<file path="src/rtl/pin_entry_collector_pkg.sv">
// Shared definitions for the parking gate PIN path: key codes, FSM state
// encoding, default timeout and small decode helpers.
package pin_entry_collector_pkg;

  localparam logic [3:0] KEY_CLEAR = 4'hA;
  localparam logic [3:0] KEY_ENTER = 4'hB;

  localparam int unsigned DEFAULT_TIMEOUT_CYCLES = 64;
  localparam int unsigned DEFAULT_TMR_W          = 16;

  localparam int unsigned NIB_W = 4;
  localparam int unsigned PW_W  = 8;
  localparam int unsigned CNT_W = 2;

  typedef enum logic [1:0] {
    S_IDLE = 2'd0,
    S_ONE  = 2'd1,
    S_TWO  = 2'd2
  } pin_state_e;

  typedef enum logic [1:0] {
    KC_NONE  = 2'd0,
    KC_DIGIT = 2'd1,
    KC_CLEAR = 2'd2,
    KC_ENTER = 2'd3
  } key_class_e;

  // Assembled PIN: first digit in the high nibble.
  typedef struct packed {
    logic [NIB_W-1:0] hi;
    logic [NIB_W-1:0] lo;
  } pin_t;

  // Classify an accepted key; reserved codes never reach here as accepted.
  function automatic key_class_e classify_key(input logic accept, input logic [3:0] code);
    key_class_e kc;
    kc = KC_NONE;
    if (accept) begin
      if (code == KEY_CLEAR)      kc = KC_CLEAR;
      else if (code == KEY_ENTER) kc = KC_ENTER;
      else                        kc = KC_DIGIT;
    end
    return kc;
  endfunction

  // Digits held for a given FSM state, for the display.
  function automatic logic [CNT_W-1:0] state_digits(input pin_state_e s);
    logic [CNT_W-1:0] n;
    case (s)
      S_ONE:   n = CNT_W'(1);
      S_TWO:   n = CNT_W'(2);
      default: n = CNT_W'(0);
    endcase
    return n;
  endfunction

endpackage

</file>
<file path="src/rtl/pin_entry_collector_if.sv">
// Keypad-side inputs and controller-side outputs of the PIN collector.
interface pin_entry_collector_if;
  import pin_entry_collector_pkg::*;

  logic             sensor_entrance;
  logic             key_valid;
  logic [NIB_W-1:0] key_code;
  logic [PW_W-1:0]  input_password;
  logic             password_valid;
  logic             entry_error;
  logic [CNT_W-1:0] digit_count;

  modport master (
    output sensor_entrance, key_valid, key_code,
    input  input_password, password_valid, entry_error, digit_count
  );

  modport slave (
    input  sensor_entrance, key_valid, key_code,
    output input_password, password_valid, entry_error, digit_count
  );

endinterface

</file>
<file path="src/rtl/pin_entry_timer.sv">
// Inter-key timeout counter: cleared by clr, counts while run, and flags
// expiry when the count has reached TIMEOUT_CYCLES-1.
module pin_entry_timer
  import pin_entry_collector_pkg::*;
#(
  parameter int unsigned TIMEOUT_CYCLES = DEFAULT_TIMEOUT_CYCLES,
  parameter int unsigned TMR_W          = DEFAULT_TMR_W
) (
  input  logic clk,
  input  logic reset,
  input  logic clr,
  input  logic run,
  output logic expired
);

  localparam logic [TMR_W-1:0] LAST_CNT = TMR_W'(TIMEOUT_CYCLES - 1);

  logic [TMR_W-1:0] count_q, count_d;

  // Clear has priority over counting.
  always_comb begin
    count_d = count_q;
    if (clr) begin
      count_d = '0;
    end else if (run) begin
      count_d = count_q + TMR_W'(1);
    end
  end

  // Counter register.
  always_ff @(posedge clk or posedge reset) begin
    if (reset) begin
      count_q <= '0;
    end else begin
      count_q <= count_d;
    end
  end

  assign expired = run && (count_q == LAST_CNT);

endmodule

</file>
<file path="src/rtl/pin_entry_collector.sv">
// Two-digit BCD PIN collector for the parking gate entrance.
// Optional build macro KEY_EDGE_DETECT_EN: key_valid is a raw level and only
// its rising edge counts as a press; otherwise every high cycle is a press.
module pin_entry_collector
  import pin_entry_collector_pkg::*;
#(
  parameter int unsigned TIMEOUT_CYCLES = DEFAULT_TIMEOUT_CYCLES,
  parameter int unsigned TMR_W          = DEFAULT_TMR_W
) (
  input logic                  clk,
  input logic                  reset,
  pin_entry_collector_if.slave bus
);

  pin_state_e       state_q, state_d;
  pin_t             pin_q, pin_d;
  logic [PW_W-1:0]  pw_q, pw_d;
  logic             pv_q, pv_d;
  logic             err_q, err_d;
  logic [CNT_W-1:0] dcnt_q, dcnt_d;

  logic             key_strobe_c;
  logic             key_accept_c;
  key_class_e       key_class_c;
  logic             tmr_clr_c;
  logic             tmr_run_c;
  logic             tmr_expired;

`ifdef KEY_EDGE_DETECT_EN
  logic key_prev_q, key_prev_d;

  // Remember last key_valid level so a held key yields one press.
  always_comb begin
    key_prev_d = bus.key_valid;
  end

  // Edge-detect register; resets low so a level high at release is a press.
  always_ff @(posedge clk or posedge reset) begin
    if (reset) begin
      key_prev_q <= 1'b0;
    end else begin
      key_prev_q <= key_prev_d;
    end
  end

  assign key_strobe_c = bus.key_valid & ~key_prev_q;
`else
  assign key_strobe_c = bus.key_valid;
`endif

  assign key_accept_c = key_strobe_c & bus.sensor_entrance & (bus.key_code <= KEY_ENTER);
  assign key_class_c  = classify_key(key_accept_c, bus.key_code);

  // Timer restarts on each accepted key and whenever the entry ends.
  assign tmr_clr_c = key_accept_c | (state_d == S_IDLE);
  assign tmr_run_c = (state_q != S_IDLE);

  pin_entry_timer #(
    .TIMEOUT_CYCLES(TIMEOUT_CYCLES),
    .TMR_W         (TMR_W)
  ) u_timer (
    .clk    (clk),
    .reset  (reset),
    .clr    (tmr_clr_c),
    .run    (tmr_run_c),
    .expired(tmr_expired)
  );

  // State register.
  always_ff @(posedge clk or posedge reset) begin
    if (reset) begin
      state_q <= S_IDLE;
    end else begin
      state_q <= state_d;
    end
  end

  // Next state: sensor drop aborts, then keys, then timeout.
  always_comb begin
    state_d = state_q;
    if (!bus.sensor_entrance) begin
      state_d = S_IDLE;
    end else begin
      case (key_class_c)
        KC_DIGIT: begin
          case (state_q)
            S_IDLE:  state_d = S_ONE;
            S_ONE:   state_d = S_TWO;
            default: state_d = S_IDLE;
          endcase
        end
        KC_CLEAR: state_d = S_IDLE;
        KC_ENTER: state_d = S_IDLE;
        default: begin
          if (tmr_expired) begin
            state_d = S_IDLE;
          end
        end
      endcase
    end
  end

  // Next values of nibbles, published PIN and strobes.
  always_comb begin
    pin_d  = pin_q;
    pw_d   = pw_q;
    pv_d   = 1'b0;
    err_d  = 1'b0;
    dcnt_d = state_digits(state_d);
    if (bus.sensor_entrance) begin
      case (key_class_c)
        KC_DIGIT: begin
          case (state_q)
            S_IDLE:  pin_d.hi = bus.key_code;
            S_ONE:   pin_d.lo = bus.key_code;
            default: err_d    = 1'b1;
          endcase
        end
        KC_ENTER: begin
          if (state_q == S_TWO) begin
            pv_d = 1'b1;
            pw_d = pin_q;
          end else begin
            err_d = 1'b1;
          end
        end
        KC_CLEAR: ;
        default: begin
          if (tmr_expired) begin
            err_d = 1'b1;
          end
        end
      endcase
    end
    // Partial digits never survive a return to IDLE.
    if (state_d == S_IDLE) begin
      pin_d = '0;
    end
  end

  // Datapath and output registers.
  always_ff @(posedge clk or posedge reset) begin
    if (reset) begin
      pin_q  <= '0;
      pw_q   <= '0;
      pv_q   <= 1'b0;
      err_q  <= 1'b0;
      dcnt_q <= '0;
    end else begin
      pin_q  <= pin_d;
      pw_q   <= pw_d;
      pv_q   <= pv_d;
      err_q  <= err_d;
      dcnt_q <= dcnt_d;
    end
  end

  assign bus.input_password = pw_q;
  assign bus.password_valid = pv_q;
  assign bus.entry_error    = err_q;
  assign bus.digit_count    = dcnt_q;

endmodule

</file>
<file path="src/flat_wrapper.sv">
// flat-port wrapper written by rule: the top's interface ports become plain ports
module pin_entry_collector_flat import pin_entry_collector_pkg::*;
#(
  parameter int unsigned TIMEOUT_CYCLES = DEFAULT_TIMEOUT_CYCLES,
  parameter int unsigned TMR_W          = DEFAULT_TMR_W
)
  (clk, reset, bus_sensor_entrance, bus_key_valid, bus_key_code, bus_input_password, bus_password_valid, bus_entry_error, bus_digit_count);
  pin_entry_collector_if bus_i ();
  input logic clk;
  input logic reset;
  input wire logic [$bits(bus_i.sensor_entrance)-1:0] bus_sensor_entrance;
  input wire logic [$bits(bus_i.key_valid)-1:0] bus_key_valid;
  input wire logic [$bits(bus_i.key_code)-1:0] bus_key_code;
  output wire logic [$bits(bus_i.input_password)-1:0] bus_input_password;
  output wire logic [$bits(bus_i.password_valid)-1:0] bus_password_valid;
  output wire logic [$bits(bus_i.entry_error)-1:0] bus_entry_error;
  output wire logic [$bits(bus_i.digit_count)-1:0] bus_digit_count;
  assign bus_i.sensor_entrance = bus_sensor_entrance;
  assign bus_i.key_valid = bus_key_valid;
  assign bus_i.key_code = bus_key_code;
  assign bus_input_password = bus_i.input_password;
  assign bus_password_valid = bus_i.password_valid;
  assign bus_entry_error = bus_i.entry_error;
  assign bus_digit_count = bus_i.digit_count;
  pin_entry_collector #(.TIMEOUT_CYCLES(TIMEOUT_CYCLES), .TMR_W(TMR_W)) u_core (.clk(clk), .reset(reset), .bus(bus_i));
endmodule
</file>
<file path="config.mk">
export PLATFORM = ihp-sg13g2
export DESIGN_NAME = pin_entry_collector_flat
export DESIGN_NICKNAME = d
export VERILOG_FILES = /design/src/rtl/pin_entry_collector_pkg.sv /design/src/rtl/pin_entry_collector_if.sv /design/src/rtl/pin_entry_timer.sv /design/src/rtl/pin_entry_collector.sv /design/src/flat_wrapper.sv
export SDC_FILE = /design/constraint.sdc
export NUM_CORES = 1
export LEC_CHECK = 0
export BUFFER_PORTS_ARGS = -buffer_cell sg13g2_buf_2
export CAP_MARGIN = 10
export CORE_AREA = 20 20 119 122
export CTS_BUF_LIST = sg13g2_buf_8 sg13g2_buf_16
export CTS_CLUSTER_DIAMETER = 150
export DETAILED_ROUTE_END_ITERATION = 6
export DIE_AREA = 0 0 139 142
export PLACE_DENSITY = 0.61
export SYNTH_ARGS = -nofsm -noshare
export SYNTH_HDL_FRONTEND = slang
export SYNTH_HIERARCHICAL = 1
export SYNTH_SLANG_ARGS = --single-unit
</file>
<file path="constraint.sdc">
create_clock -name clk -period 1.4 [get_ports clk]
set_clock_uncertainty 0.05 [all_clocks]
set_input_delay 0.21 -clock clk [delete_from_list [all_inputs] [get_ports clk]]
set_output_delay 0.21 -clock clk [all_outputs]
set_load 0.02 [all_outputs]
</file>
==> results.sh, run 1 <==
export IMPL_status="completed"
export IMPL_p_comb_frac=0.035
export IMPL_tap_cell_count=0
export IMPL_metal3WireLength_mm=2.37
export IMPL_clock_latency_ns=0.17
export IMPL_drv_slew=0
export IMPL_max_slew_margin=0.909
export IMPL_synth_distinct_cells=28
export IMPL_netSwitchingPower_uw=339
export IMPL_hold_viol=0
export IMPL_postSynthAreaPerCell_um2=18.9
export IMPL_diodes=0
export IMPL_synth_cells=174
export IMPL_synth_seq_area_share=0.565
export IMPL_cts_buffer_depth=2
export IMPL_via_per_inst=6.10
export IMPL_synth_ff_type="dfrbpq_1"
export IMPL_hp_class="in -> reg"
export IMPL_fp_dieW_um=139
export IMPL_post_dp_cell_area_um2=3580
export IMPL_overflow=0
export IMPL_swShare=0.146
export IMPL_tightest_slew_ns=0.229
export IMPL_final_area_um2=3810
export IMPL_dp_hpwl_mm=3.92
export IMPL_maxCapViolations=0
export IMPL_netlist_area_um2=3300
export IMPL_crit_path_end_kind="register"
export IMPL_seq_power_share=0.639
export IMPL_wl_metal2_mm=2.71
export IMPL_yosysMostFrequentCell="dfrbpq_1"
export IMPL_drive_gt1_frac=0.178
export IMPL_yosys_area_top_type_share=0.565
export IMPL_cp_arrival_ns=1.30
export IMPL_cts_tree="done"
export IMPL_worstPathRequired_ns=1.40
export IMPL_antenna_found_initial=0
export IMPL_fp_coreArea_um2=9670
export IMPL_finalWirelength_mm=5.15
export IMPL_rows=26
export IMPL_post_route_min_period_ns=1.30
export IMPL_yosys_top_cells_area="dfrbpq_1 56%, mux2_1 8.3%, nor2_1 4.6%"
export IMPL_clockRootBuffer="buf_8"
export IMPL_crit_path_max_fanout=8
export IMPL_holdPathStages=3
export IMPL_drc=0
export IMPL_cts_buffers=9
export IMPL_fin_setup_tns_ns=0
export IMPL_grt_pass1_wl_mm=8.16
export IMPL_setup_violations=0
export IMPL_postCtsSetupBuffers=0
export IMPL_yosys_area_top_type="dfrbpq_1"
export IMPL_grtUsageTotal=0.0383
export IMPL_syn_to_final_growth_pct=15.6
export IMPL_ios=20
export IMPL_layout_area_seq_um2=1860
export IMPL_clkPwrFrac=0.327
export IMPL_grt_max_degree=9
export IMPL_p_int_mw=1.99
export IMPL_synth_common_cells="38 x dfrbpq_1, 21 x nor2_1, 17 x nand2_1, 15 x mux2_1, 9 x nor2b_1"
export IMPL_fmaxAchievable_ghz=0.771
export IMPL_drtPass1Iterations=4
export IMPL_cts_num_sinks=38
export IMPL_grt_pass1_vias=1351
export IMPL_power_per_cell_area_nw_per_um2=610
export IMPL_gp_congestion=0.483
export IMPL_crit_type="reg -> reg"
export IMPL_start_util=0.341
export IMPL_clk_pin_slew_ns=0.03
export IMPL_ir_drop_mv=4.10
export IMPL_yosys_warnings=5
export IMPL_multi_input_area_um2=1320
export IMPL_syn_num_nets=182
export IMPL_vias=1335
export IMPL_fin_crit_sh=0.927
export IMPL_routedWlPerCell_um=23.5
export IMPL_critPathLaunchType="register"
export IMPL_ant_nets=0
export IMPL_r2r_cells=10
export IMPL_port_buffers=19
export IMPL_final_fill_count=608
export IMPL_grt_setup_unrepaired="no"
export IMPL_drt_iter0_drc=62
export IMPL_dieArea_um2=19700
export IMPL_p_leak_nw=383
export IMPL_drv_fanout=0
export IMPL_die_h_um=142
export IMPL_wl_metal4_um=65
export IMPL_htreeDepth=3
export IMPL_fin_nets=227
export IMPL_synth_seq_cells=38
routing by layer:
metal   share of wire  GRT usage
Metal5              0          0
Metal4          0.013          0
Metal3           0.46     0.0626
Metal2           0.53     0.0949
state kept, by name (all words and copies together), names as in the netlist:
signal / flops
u_core/bus.entry_error: 1
u_core/u_timer/count_q: 16
u_core/pin_q: 8
u_core/bus.input_password: 8
u_core/bus.digit_count: 2
u_core/state_q: 2
u_core/bus.password_valid: 1
power by group through the flow:
stage	clock [mW]	sequential, mW	combinational, mW
6_report	0.760	1.49	0.0805
5_1_grt	0.819	1.49	0.0890
4_1_cts	0.780	1.49	0.0812
3_5_place_dp	0	1.50	0.0804
3_3_place_gp	0	1.50	0.0802
2_1_floorplan	0	1.50	0.0448
through the flow:
step	cells	util	setup slack, ns	hold slack [ns]	total power, mW
final	219	0.394	0.103	0.192	2.33
after global routing	219	0.394	0.0177	0.187	2.39
after CTS	219	0.394	0.0409	0.187	2.35
after detailed placement	208	0.371	0.0479	0.244	1.58
after global placement	208	0.371	0.117	0.241	1.58
after floorplan	174	-	0.00890	0.227	1.55
layout make-up:
type | count | area share
repair buffers | 40 | 0.0947
inverters | 8 | 0.0119
flip-flops and latches | 38 | 0.488
multi-input cells | 122 | 0.347
clock inverters | 2 | 0.00286
clock buffers | 9 | 0.0557
critical path, cell delays in order, from the launching register on:
cell,delay [ns]
dfrbpq_1,0.18
nor2_2,0.05
inv_2,0.03
nand4_1,0.14
nor2_1,0.13
and4_1,0.19
a21oi_2,0.07
nand2_2,0.10
buf_8,0.10
nor2_1,0.03
mux2_1,0.11
repair_timing:
item / 4_1_cts / 5_1_grt
hold buffers: 0 / 0
resized for setup: 0 / 2
endpoints found under the setup margin: 0 / 12
final timing paths:
check | start | to | slack (ns)
worst max-delay path | u_core/state_q[0] | u_core/u_timer/count_q[13] | 0.10
worst min-delay path | bus_key_code[2] | u_core/pin_q[6] | 0.19
worst max register to register | u_core/state_q[0] | u_core/u_timer/count_q[13] | 0.10
worst min register to register | u_core/pin_q[7] | u_core/pin_q[7] | 0.25
max in group asynchronous | reset | u_core/bus.input_password[2] | 0.71
min in group asynchronous | reset | u_core/state_q[0] | 0.29
placed cells by master, fill, tap and decap left out, types with 4 or more instances in the layout:
| cell type | count |
|---|---|
| dfrbpq_1 | 38 |
| buf_2 | 21 |
| nor2_1 | 21 |
| buf_1 | 17 |
| nand2_1 | 16 |
| mux2_1 | 15 |
| buf_8 | 11 |
| inv_1 | 9 |
| nor2b_1 | 9 |
| xnor2_1 | 8 |
| a21oi_1 | 7 |
| nand3_1 | 6 |
| nor3_1 | 5 |
| nand4_1 | 5 |
| nand2b_1 | 4 |
| xor2_1 | 4 |
cells by family after synthesis:
family                    share of synthesized area
muxes                                        0.0826
xor gates and xnor gates                     0.0528
DFF                                           0.565
AOI/OAI and AO/OA                            0.0424
buffers and inverters                        0.0358
and+or+nand+nor                               0.222
(Power assumes the default switching activity.)
==> inputs of run 2 (changes only) <==
--- a/config.mk
+++ b/config.mk
@@ -5,13 +5,14 @@
 export SDC_FILE = /design/constraint.sdc
 export NUM_CORES = 1
 export LEC_CHECK = 0
+export ABC_AREA = 1
 export BUFFER_PORTS_ARGS = -buffer_cell sg13g2_buf_2
 export CAP_MARGIN = 10
-export CORE_AREA = 20 20 119 122
+export CORE_AREA = 20 20 118 121
 export CTS_BUF_LIST = sg13g2_buf_8 sg13g2_buf_16
 export CTS_CLUSTER_DIAMETER = 150
 export DETAILED_ROUTE_END_ITERATION = 6
-export DIE_AREA = 0 0 139 142
+export DIE_AREA = 0 0 138 141
 export PLACE_DENSITY = 0.61
 export SYNTH_ARGS = -nofsm -noshare
 export SYNTH_HDL_FRONTEND = slang
==> run 2 against run 1 <==
  * Register-to-register slack lost 0.04 ns
  * Critical path depth grew 3
  * Maximum frequency shrank 3.1%
  * Clock power grew 2%
  * Cell area grew 5.3%
  * Count of clock-buffer cells in the layout is the same
  * Largest cell class unchanged
  * Synthesized cell count grew 13%
  * Critical endpoint is now u_core/pin_q[4]
  * Cell count grew 17%
  * Total power grew 1.5%
  * Non-clock buffer count grew 9
  * Wire length shrank 2.4%
==> results.sh, run 2 <==
export IMPL_critPathSlowestCell="dfrbpq_2"
export IMPL_crit_chain="nor4_2, nand4_1, buf_2, nor2_2, nor2_1, nand2_1, nand2_2, nand2_2, nand2_2, buf_4, buf_4, nand3_1, nand2_1"
export IMPL_routedWlPerCell_um=19.6
export IMPL_p_int_mw=2.01
export IMPL_dieArea_um2=19500
export IMPL_yosys_top_cells_area="dfrbpq_1 57%, nand3_1 5.8%, nand2_1 5.8%"
export IMPL_port_buffers=19
export IMPL_ios=20
export IMPL_drtPass1Iterations=4
export IMPL_grt_pass1_vias=1410
export IMPL_yosysMostFrequentCell="dfrbpq_1"
export IMPL_hold_viol=0
export IMPL_setup_violations=0
export IMPL_crit_buf_inv=3
export IMPL_utilization=0.419
export IMPL_p_comb_frac=0.041
export IMPL_ctsHoldBuffers=0
export IMPL_cp_arrival_ns=1.34
export IMPL_drv_slew=0
export IMPL_slowest_delay_ns=0.19
export IMPL_synth_ff_type="dfrbpq_1"
export IMPL_status="completed"
export IMPL_tap_cell_count=0
export IMPL_fin_nets=261
export IMPL_synth_seq_cells=38
export IMPL_cp_top_family="simple AND/OR/NAND/NOR gates"
export IMPL_cp_common_cell="nand2_2"
export IMPL_ir_drop_mv=7.33
export IMPL_final_cell_count_no_fill=257
export IMPL_p_leak_nw=366
export IMPL_holdWs_ns=0.182
export IMPL_drv_fanout=0
export IMPL_yosys_area_top_type_share=0.569
export IMPL_final_fill_count=600
export IMPL_fin_crit_sh=0.956
export IMPL_gp_congestion=0.489
export IMPL_dp_cells=239
export IMPL_netlist_area_um2=3270
export IMPL_postSynthAreaPerCell_um2=16.7
export IMPL_yosys_area_top_type="dfrbpq_1"
export IMPL_swShare=0.150
export IMPL_diodes=0
export IMPL_dp_hpwl_mm=3.83
export IMPL_antenna_found_initial=0
export IMPL_post_route_min_period_ns=1.34
export IMPL_largest_register_ffs=16
export IMPL_crit_type="reg -> reg"
export IMPL_critPathLaunchType="register"
export IMPL_overflow=0
export IMPL_die_h_um=141
export IMPL_grt_setup_unrepaired="yes"
export IMPL_syn_num_nets=204
export IMPL_netSwitchingPower_uw=355
export IMPL_fp_dieW_um=138
export IMPL_power_per_cell_area_nw_per_um2=588
export IMPL_drt_iter0_drc=75
export IMPL_synth_cells=196
export IMPL_tightest_slew_ns=0.237
export IMPL_cts_tree="done"
export IMPL_clk_pin_slew_ns=0.03
export IMPL_layout_cells_most_common="dfrbpq_1"
export IMPL_max_slew_margin=0.905
export IMPL_synth_seq_area_share=0.569
export IMPL_fmaxAchievable_ghz=0.747
export IMPL_grt_max_degree=9
export IMPL_clock_latency_ns=0.17
export IMPL_cts_buffers=9
export IMPL_hp_class="in -> reg"
export IMPL_start_util=0.341
export IMPL_crit_path_end_kind="register"
export IMPL_worstPathRequired_ns=1.40
export IMPL_yosys_warnings=5
export IMPL_grtUsageTotal=0.0374
export IMPL_vias=1364
export IMPL_ant_nets=0
export IMPL_htreeDepth=3
export IMPL_syn_to_final_growth_pct=22.8
export IMPL_cts_buffer_depth=2
export IMPL_fp_coreArea_um2=9580
export IMPL_synth_common_cells="38 x dfrbpq_1, 27 x inv_1, 26 x nand2_1, 21 x nand3_1, 21 x nor2_1"
export IMPL_post_dp_cell_area_um2=3720
export IMPL_cts_num_sinks=38
export IMPL_synth_distinct_cells=25
export IMPL_drc=0
export IMPL_clkPwrFrac=0.329
export IMPL_clockRootBuffer="buf_8"
export IMPL_regMostFlops="u_core/u_timer/count_q"
export IMPL_crit_path_max_fanout=7
export IMPL_grt_pass1_wl_mm=8.12
export IMPL_finalWirelength_mm=5.03
export IMPL_via_per_inst=5.31
export IMPL_most_common_layout_cells="34 x dfrbpq_1, 31 x inv_1, 22 x buf_1"
export IMPL_drive_gt1_frac=0.296
export IMPL_seq_power_share=0.630
export IMPL_maxCapViolations=0
export IMPL_final_area_um2=4020
export IMPL_rows=26
==> run 2: cell count changes after synthesis, sizes merged, moves of 4 or more <==
cell / previous run / this run
nand2: 17 / 36
nand4: 5 / 1
xnor2: 8 / 0
nor3: 5 / 13
mux2: 15 / 8
nor4: 5 / 1
nand3: 6 / 21
inv: 8 / 29
xor2: 4 / 0
==> run 2: through the flow <==
step / total power, mW / worst slack (ns) / TNS (ns)
after floorplan: 1.56 / -0.0343 / -0.189
after global placement: 1.60 / 0.0365 / 0
after detailed placement: 1.60 / 0.0593 / 0
after CTS: 2.38 / 0.0451 / 0
after global routing: 2.43 / -0.0372 / -0.441
final: 2.36 / 0.0614 / 0
==> run 2: per-layer routing <==
metal | GRT usage | wire length (um)
Metal3 | 0.0599 | 2240
Metal2 | 0.0939 | 2710
Metal5 | 0 | 0
Metal4 | 0 | 84
==> run 2: worst register-to-register path, stage by stage (launching register included) <==
cell and delay [ns]:
dfrbpq_2 0.19, nor4_2 0.15, nand4_1 0.13, buf_2 0.11
nor2_2 0.08, nor2_1 0.05, nand2_1 0.04, nand2_2 0.05
nand2_2 0.05, nand2_2 0.05, buf_4 0.09, buf_4 0.09
nand3_1 0.04, nand2_1 0.05
==> run 2: cell type report <==
class,count,area [um2],area share
Multi-Input combinational cell,126,1260,0.313
Inverter,29,180,0.0447
Sequential cell,38,1870,0.465
Clock buffer,9,212,0.0529
Timing Repair Buffer,49,464,0.116
Clock inverter,6,32.7,0.00813
==> run 2: worst paths after layout <==
check | startpoint | end | slack, ns | depth (start not counted)
worst max-delay path | u_core/u_timer/count_q[7] | u_core/pin_q[4] | 0.06 | 13
worst min-delay path | bus_sensor_entrance | u_core/bus.entry_error | 0.18 | 2
worst max register to register | u_core/u_timer/count_q[7] | u_core/pin_q[4] | 0.06 | 13
worst min register to register | u_core/pin_q[0] | u_core/pin_q[0] | 0.24 | 2
max in group asynchronous | reset | u_core/bus.input_password[7] | 0.67 | 3
min in group asynchronous | reset | u_core/u_timer/count_q[10] | 0.26 | 2
==> run 2: logic make-up (layout without fill, tap and decap cells) <==
| kind of cell | count (synthesis) | in the layout | synth area share |
|---|---|---|---|
| DFF | 38 | 38 | 0.569 |
| muxes | 8 | 8 | 0.0444 |
| and+or+nand+nor | 109 | 109 | 0.298 |
| buffers and inverters | 32 | 93 | 0.0616 |
| AOI/OAI and AO/OA | 9 | 9 | 0.0266 |
==> run 2: power groups by stage <==
stage	clock network (mW)	registers, mW	logic (mW)
global route	0.836	1.49	0.107
floorplan	0	1.50	0.0561
detailed placement	0	1.50	0.0967
finish	0.777	1.49	0.0974
CTS	0.800	1.49	0.0972
global placement	0	1.50	0.0967
==> run 2: what timing repair did <==
item | CTS | global route
setup buffers | 0 | 3
resized for setup | 0 | 6
hold endpoints to repair | 0 | 0
setup endpoints to repair | 0 | 18
==> inputs of run 3 (changes only) <==
--- a/config.mk
+++ b/config.mk
@@ -8,12 +8,12 @@
 export ABC_AREA = 1
 export BUFFER_PORTS_ARGS = -buffer_cell sg13g2_buf_2
 export CAP_MARGIN = 10
-export CORE_AREA = 20 20 118 121
+export CORE_AREA = 20 20 110 130
 export CTS_BUF_LIST = sg13g2_buf_8 sg13g2_buf_16
 export CTS_CLUSTER_DIAMETER = 150
 export DETAILED_ROUTE_END_ITERATION = 6
-export DIE_AREA = 0 0 138 141
-export PLACE_DENSITY = 0.61
+export DIE_AREA = 0 0 130 150
+export PLACE_DENSITY = 0.59
 export SYNTH_ARGS = -nofsm -noshare
 export SYNTH_HDL_FRONTEND = slang
 export SYNTH_HIERARCHICAL = 1
==> constraint.sdc (replaced) <==
create_clock -name clk -period 1.7 [get_ports clk]
set_clock_uncertainty 0.05 [all_clocks]
set_input_delay 0.255 -clock clk [delete_from_list [all_inputs] [get_ports clk]]
set_output_delay 0.255 -clock clk [all_outputs]
set_load 0.02 [all_outputs]
==> run 3 against run 2 <==
  * Via count fell by 2.3%
  * Die area rose by 0.22%
  * Sequential share of layout area grew 3.3 points
  * Sequential power decreased by 18%
  * Global-route usage is essentially flat
  * First-iteration DRC count grew 8.0%
  * Combinational power down 35%
  * Register-to-register slack improved by 0.08 ns
  * Highest routed layer unchanged
  * Largest cell class unchanged
  * Non-clock buffer count fell by 17
  * Critical path depth grew 1
  * Wire length is 2.8% lower
  * Largest power group unchanged
  * Critical path type unchanged
  * Total power shrank 20%
==> results.sh, run 3 (synthesis results as in run 2) <==
export IMPL_status="completed"
export IMPL_die_h_um=150
export IMPL_start_util=0.344
export IMPL_cts_buffers=9
export IMPL_p_int_mw=1.63
export IMPL_ant_nets=0
export IMPL_drc=0
export IMPL_clockRootBuffer="buf_8"
export IMPL_critPathLaunchType="register"
export IMPL_finalWirelength_mm=4.89
export IMPL_postCtsSetupBuffers=0
export IMPL_final_area_um2=3730
export IMPL_metal3WireLength_mm=2.19
export IMPL_fmaxAchievable_ghz=0.643
export IMPL_tap_cell_count=0
export IMPL_cp_arrival_ns=1.55
export IMPL_post_dp_cell_area_um2=3500
export IMPL_vias=1332
export IMPL_hold_viol=0
export IMPL_ctsHoldBuffers=0
export IMPL_syn_to_final_growth_pct=14.2
export IMPL_grt_pass1_wl_mm=7.94
export IMPL_dp_hpwl_mm=3.78
export IMPL_gp_congestion=0.490
export IMPL_ir_drop_mv=5.26
export IMPL_power_per_cell_area_nw_per_um2=509
export IMPL_port_buffers=19
export IMPL_final_fill_count=616
export IMPL_fp_coreArea_um2=9500
export IMPL_drtPass1Iterations=4
export IMPL_crit_path_max_fanout=8
export IMPL_wl_metal4_um=60
export IMPL_p_leak_nw=373
export IMPL_clk_pin_slew_ns=0.03
export IMPL_clkPwrFrac=0.322
export IMPL_post_route_min_period_ns=1.56
export IMPL_layout_cells_most_common="dfrbpq_1"
export IMPL_maxCapViolations=0
export IMPL_drt_iter0_drc=81
export IMPL_tightest_slew_ns=0.208
export IMPL_max_slew_margin=0.917
export IMPL_fin_nets=244
export IMPL_drv_fanout=0
export IMPL_hp_class="in -> reg"
export IMPL_layout_area_seq_um2=1860
export IMPL_dieArea_um2=19500
export IMPL_overflow=0
export IMPL_regMostFlops="u_core/u_timer/count_q"
export IMPL_most_common_layout_cells="38 x dfrbpq_1, 27 x inv_1, 26 x nand2_1"
export IMPL_clock_latency_ns=0.17
export IMPL_setup_violations=0
export IMPL_cts_num_sinks=38
export IMPL_regToRegSetupSlack_ns=0.14
export IMPL_grt_max_degree=9
export IMPL_seq_power_share=0.644
export IMPL_ios=20
export IMPL_largest_register_ffs=16
export IMPL_routedWlPerCell_um=20.7
export IMPL_fin_crit_sh=0.915
export IMPL_antenna_found_initial=0
export IMPL_cts_tree="done"
export IMPL_crit_type="reg -> reg"
export IMPL_rows=28
export IMPL_swShare=0.141
export IMPL_grt_pass1_vias=1403
export IMPL_grtUsageTotal=0.0377
export IMPL_p_comb_frac=0.033
export IMPL_netSwitchingPower_uw=267
export IMPL_via_per_inst=5.64
export IMPL_wl_metal2_mm=2.64
export IMPL_multi_input_area_um2=1220
export IMPL_drive_gt1_frac=0.237
export IMPL_drv_slew=0
export IMPL_diodes=0
export IMPL_htreeDepth=3
export IMPL_cts_buffer_depth=2
export IMPL_worstPathRequired_ns=1.70
export IMPL_fin_setup_tns_ns=0
export IMPL_holdWs_ns=0.228
export IMPL_fp_dieW_um=130
export IMPL_crit_path_end_kind="register"
run 3: cell count changes in the layout (fill, tap and decap cells not counted), moves of 2 or more:
cell,delta
nand2_2,-5
buf_8,-3
dfrbpq_2,-4
inv_2,+2
buf_4,-3
inv_1,-4
nand2_1,+5
dfrbpq_1,+4
nor2_1,+3
nor2_2,-3
buf_1,-10
run 3: cell type report:
cell class | instances | share of cell area
Sequential cell | 38 | 0.499
Multi-Input combinational cell | 126 | 0.326
Timing Repair Buffer | 32 | 0.0719
Clock buffer | 9 | 0.0569
Inverter | 29 | 0.0442
Clock inverter | 2 | 0.00292
run 3: through the flow:
stage | cells | util | power [mW] | setup slack, ns
floorplan | 196 | - | 1.27 | 0.0428
global placement | 225 | 0.368 | 1.30 | 0.116
detailed placement | 225 | 0.368 | 1.30 | 0.0541
CTS | 236 | 0.392 | 1.92 | 0.0426
global route | 236 | 0.393 | 1.96 | -0.0340
finish | 236 | 0.393 | 1.90 | 0.144
run 3: final timing paths:
kind | from | end | depth (start not counted)
worst min-delay path | bus_sensor_entrance | u_core/bus.entry_error | 2
worst max-delay path | u_core/u_timer/count_q[1] | u_core/pin_q[3] | 14
max in group asynchronous | reset | u_core/u_timer/count_q[3] | 3
min in group asynchronous | reset | u_core/pin_q[7] | 2
worst max register to register | u_core/u_timer/count_q[1] | u_core/pin_q[3] | 14
worst min register to register | u_core/pin_q[4] | u_core/pin_q[4] | 2
run 3: power groups by stage:
stage	Combinational, mW	Sequential [mW]	Clock [mW]
3_3_place_gp	0.0639	1.23	0
2_1_floorplan	0.0397	1.23	0
3_5_place_dp	0.0635	1.23	0
6_report	0.0636	1.22	0.612
5_1_grt	0.0713	1.22	0.663
4_1_cts	0.0640	1.22	0.631
run 3: per-layer routing:
layer	up-vias	GRT usage	share of wire
Metal1	742	-	-
Metal5	-	0	0
Metal3	10	0.0606	0.45
Metal4	0	0	0.012
Metal2	580	0.0954	0.54
run 3: what timing repair did:
item                                   CTS  global route
endpoints found under the hold margin    0             0
gates resized for setup                  0             3
setup endpoints to repair                0            15
run 3: critical path, stage by stage, from the launching register on:
cell      delay, ns
dfrbpq_1       0.20
nand2_2        0.07
nor3_1         0.12
nand2_2        0.09
nor2_1         0.10
nand2_1        0.10
nor2_2         0.10
nor2_1         0.06
nand2_1        0.04
nand2_1        0.07
nand2_1        0.08
nand2_2        0.09
buf_1          0.15
nand3_1        0.06
nand2_1        0.05
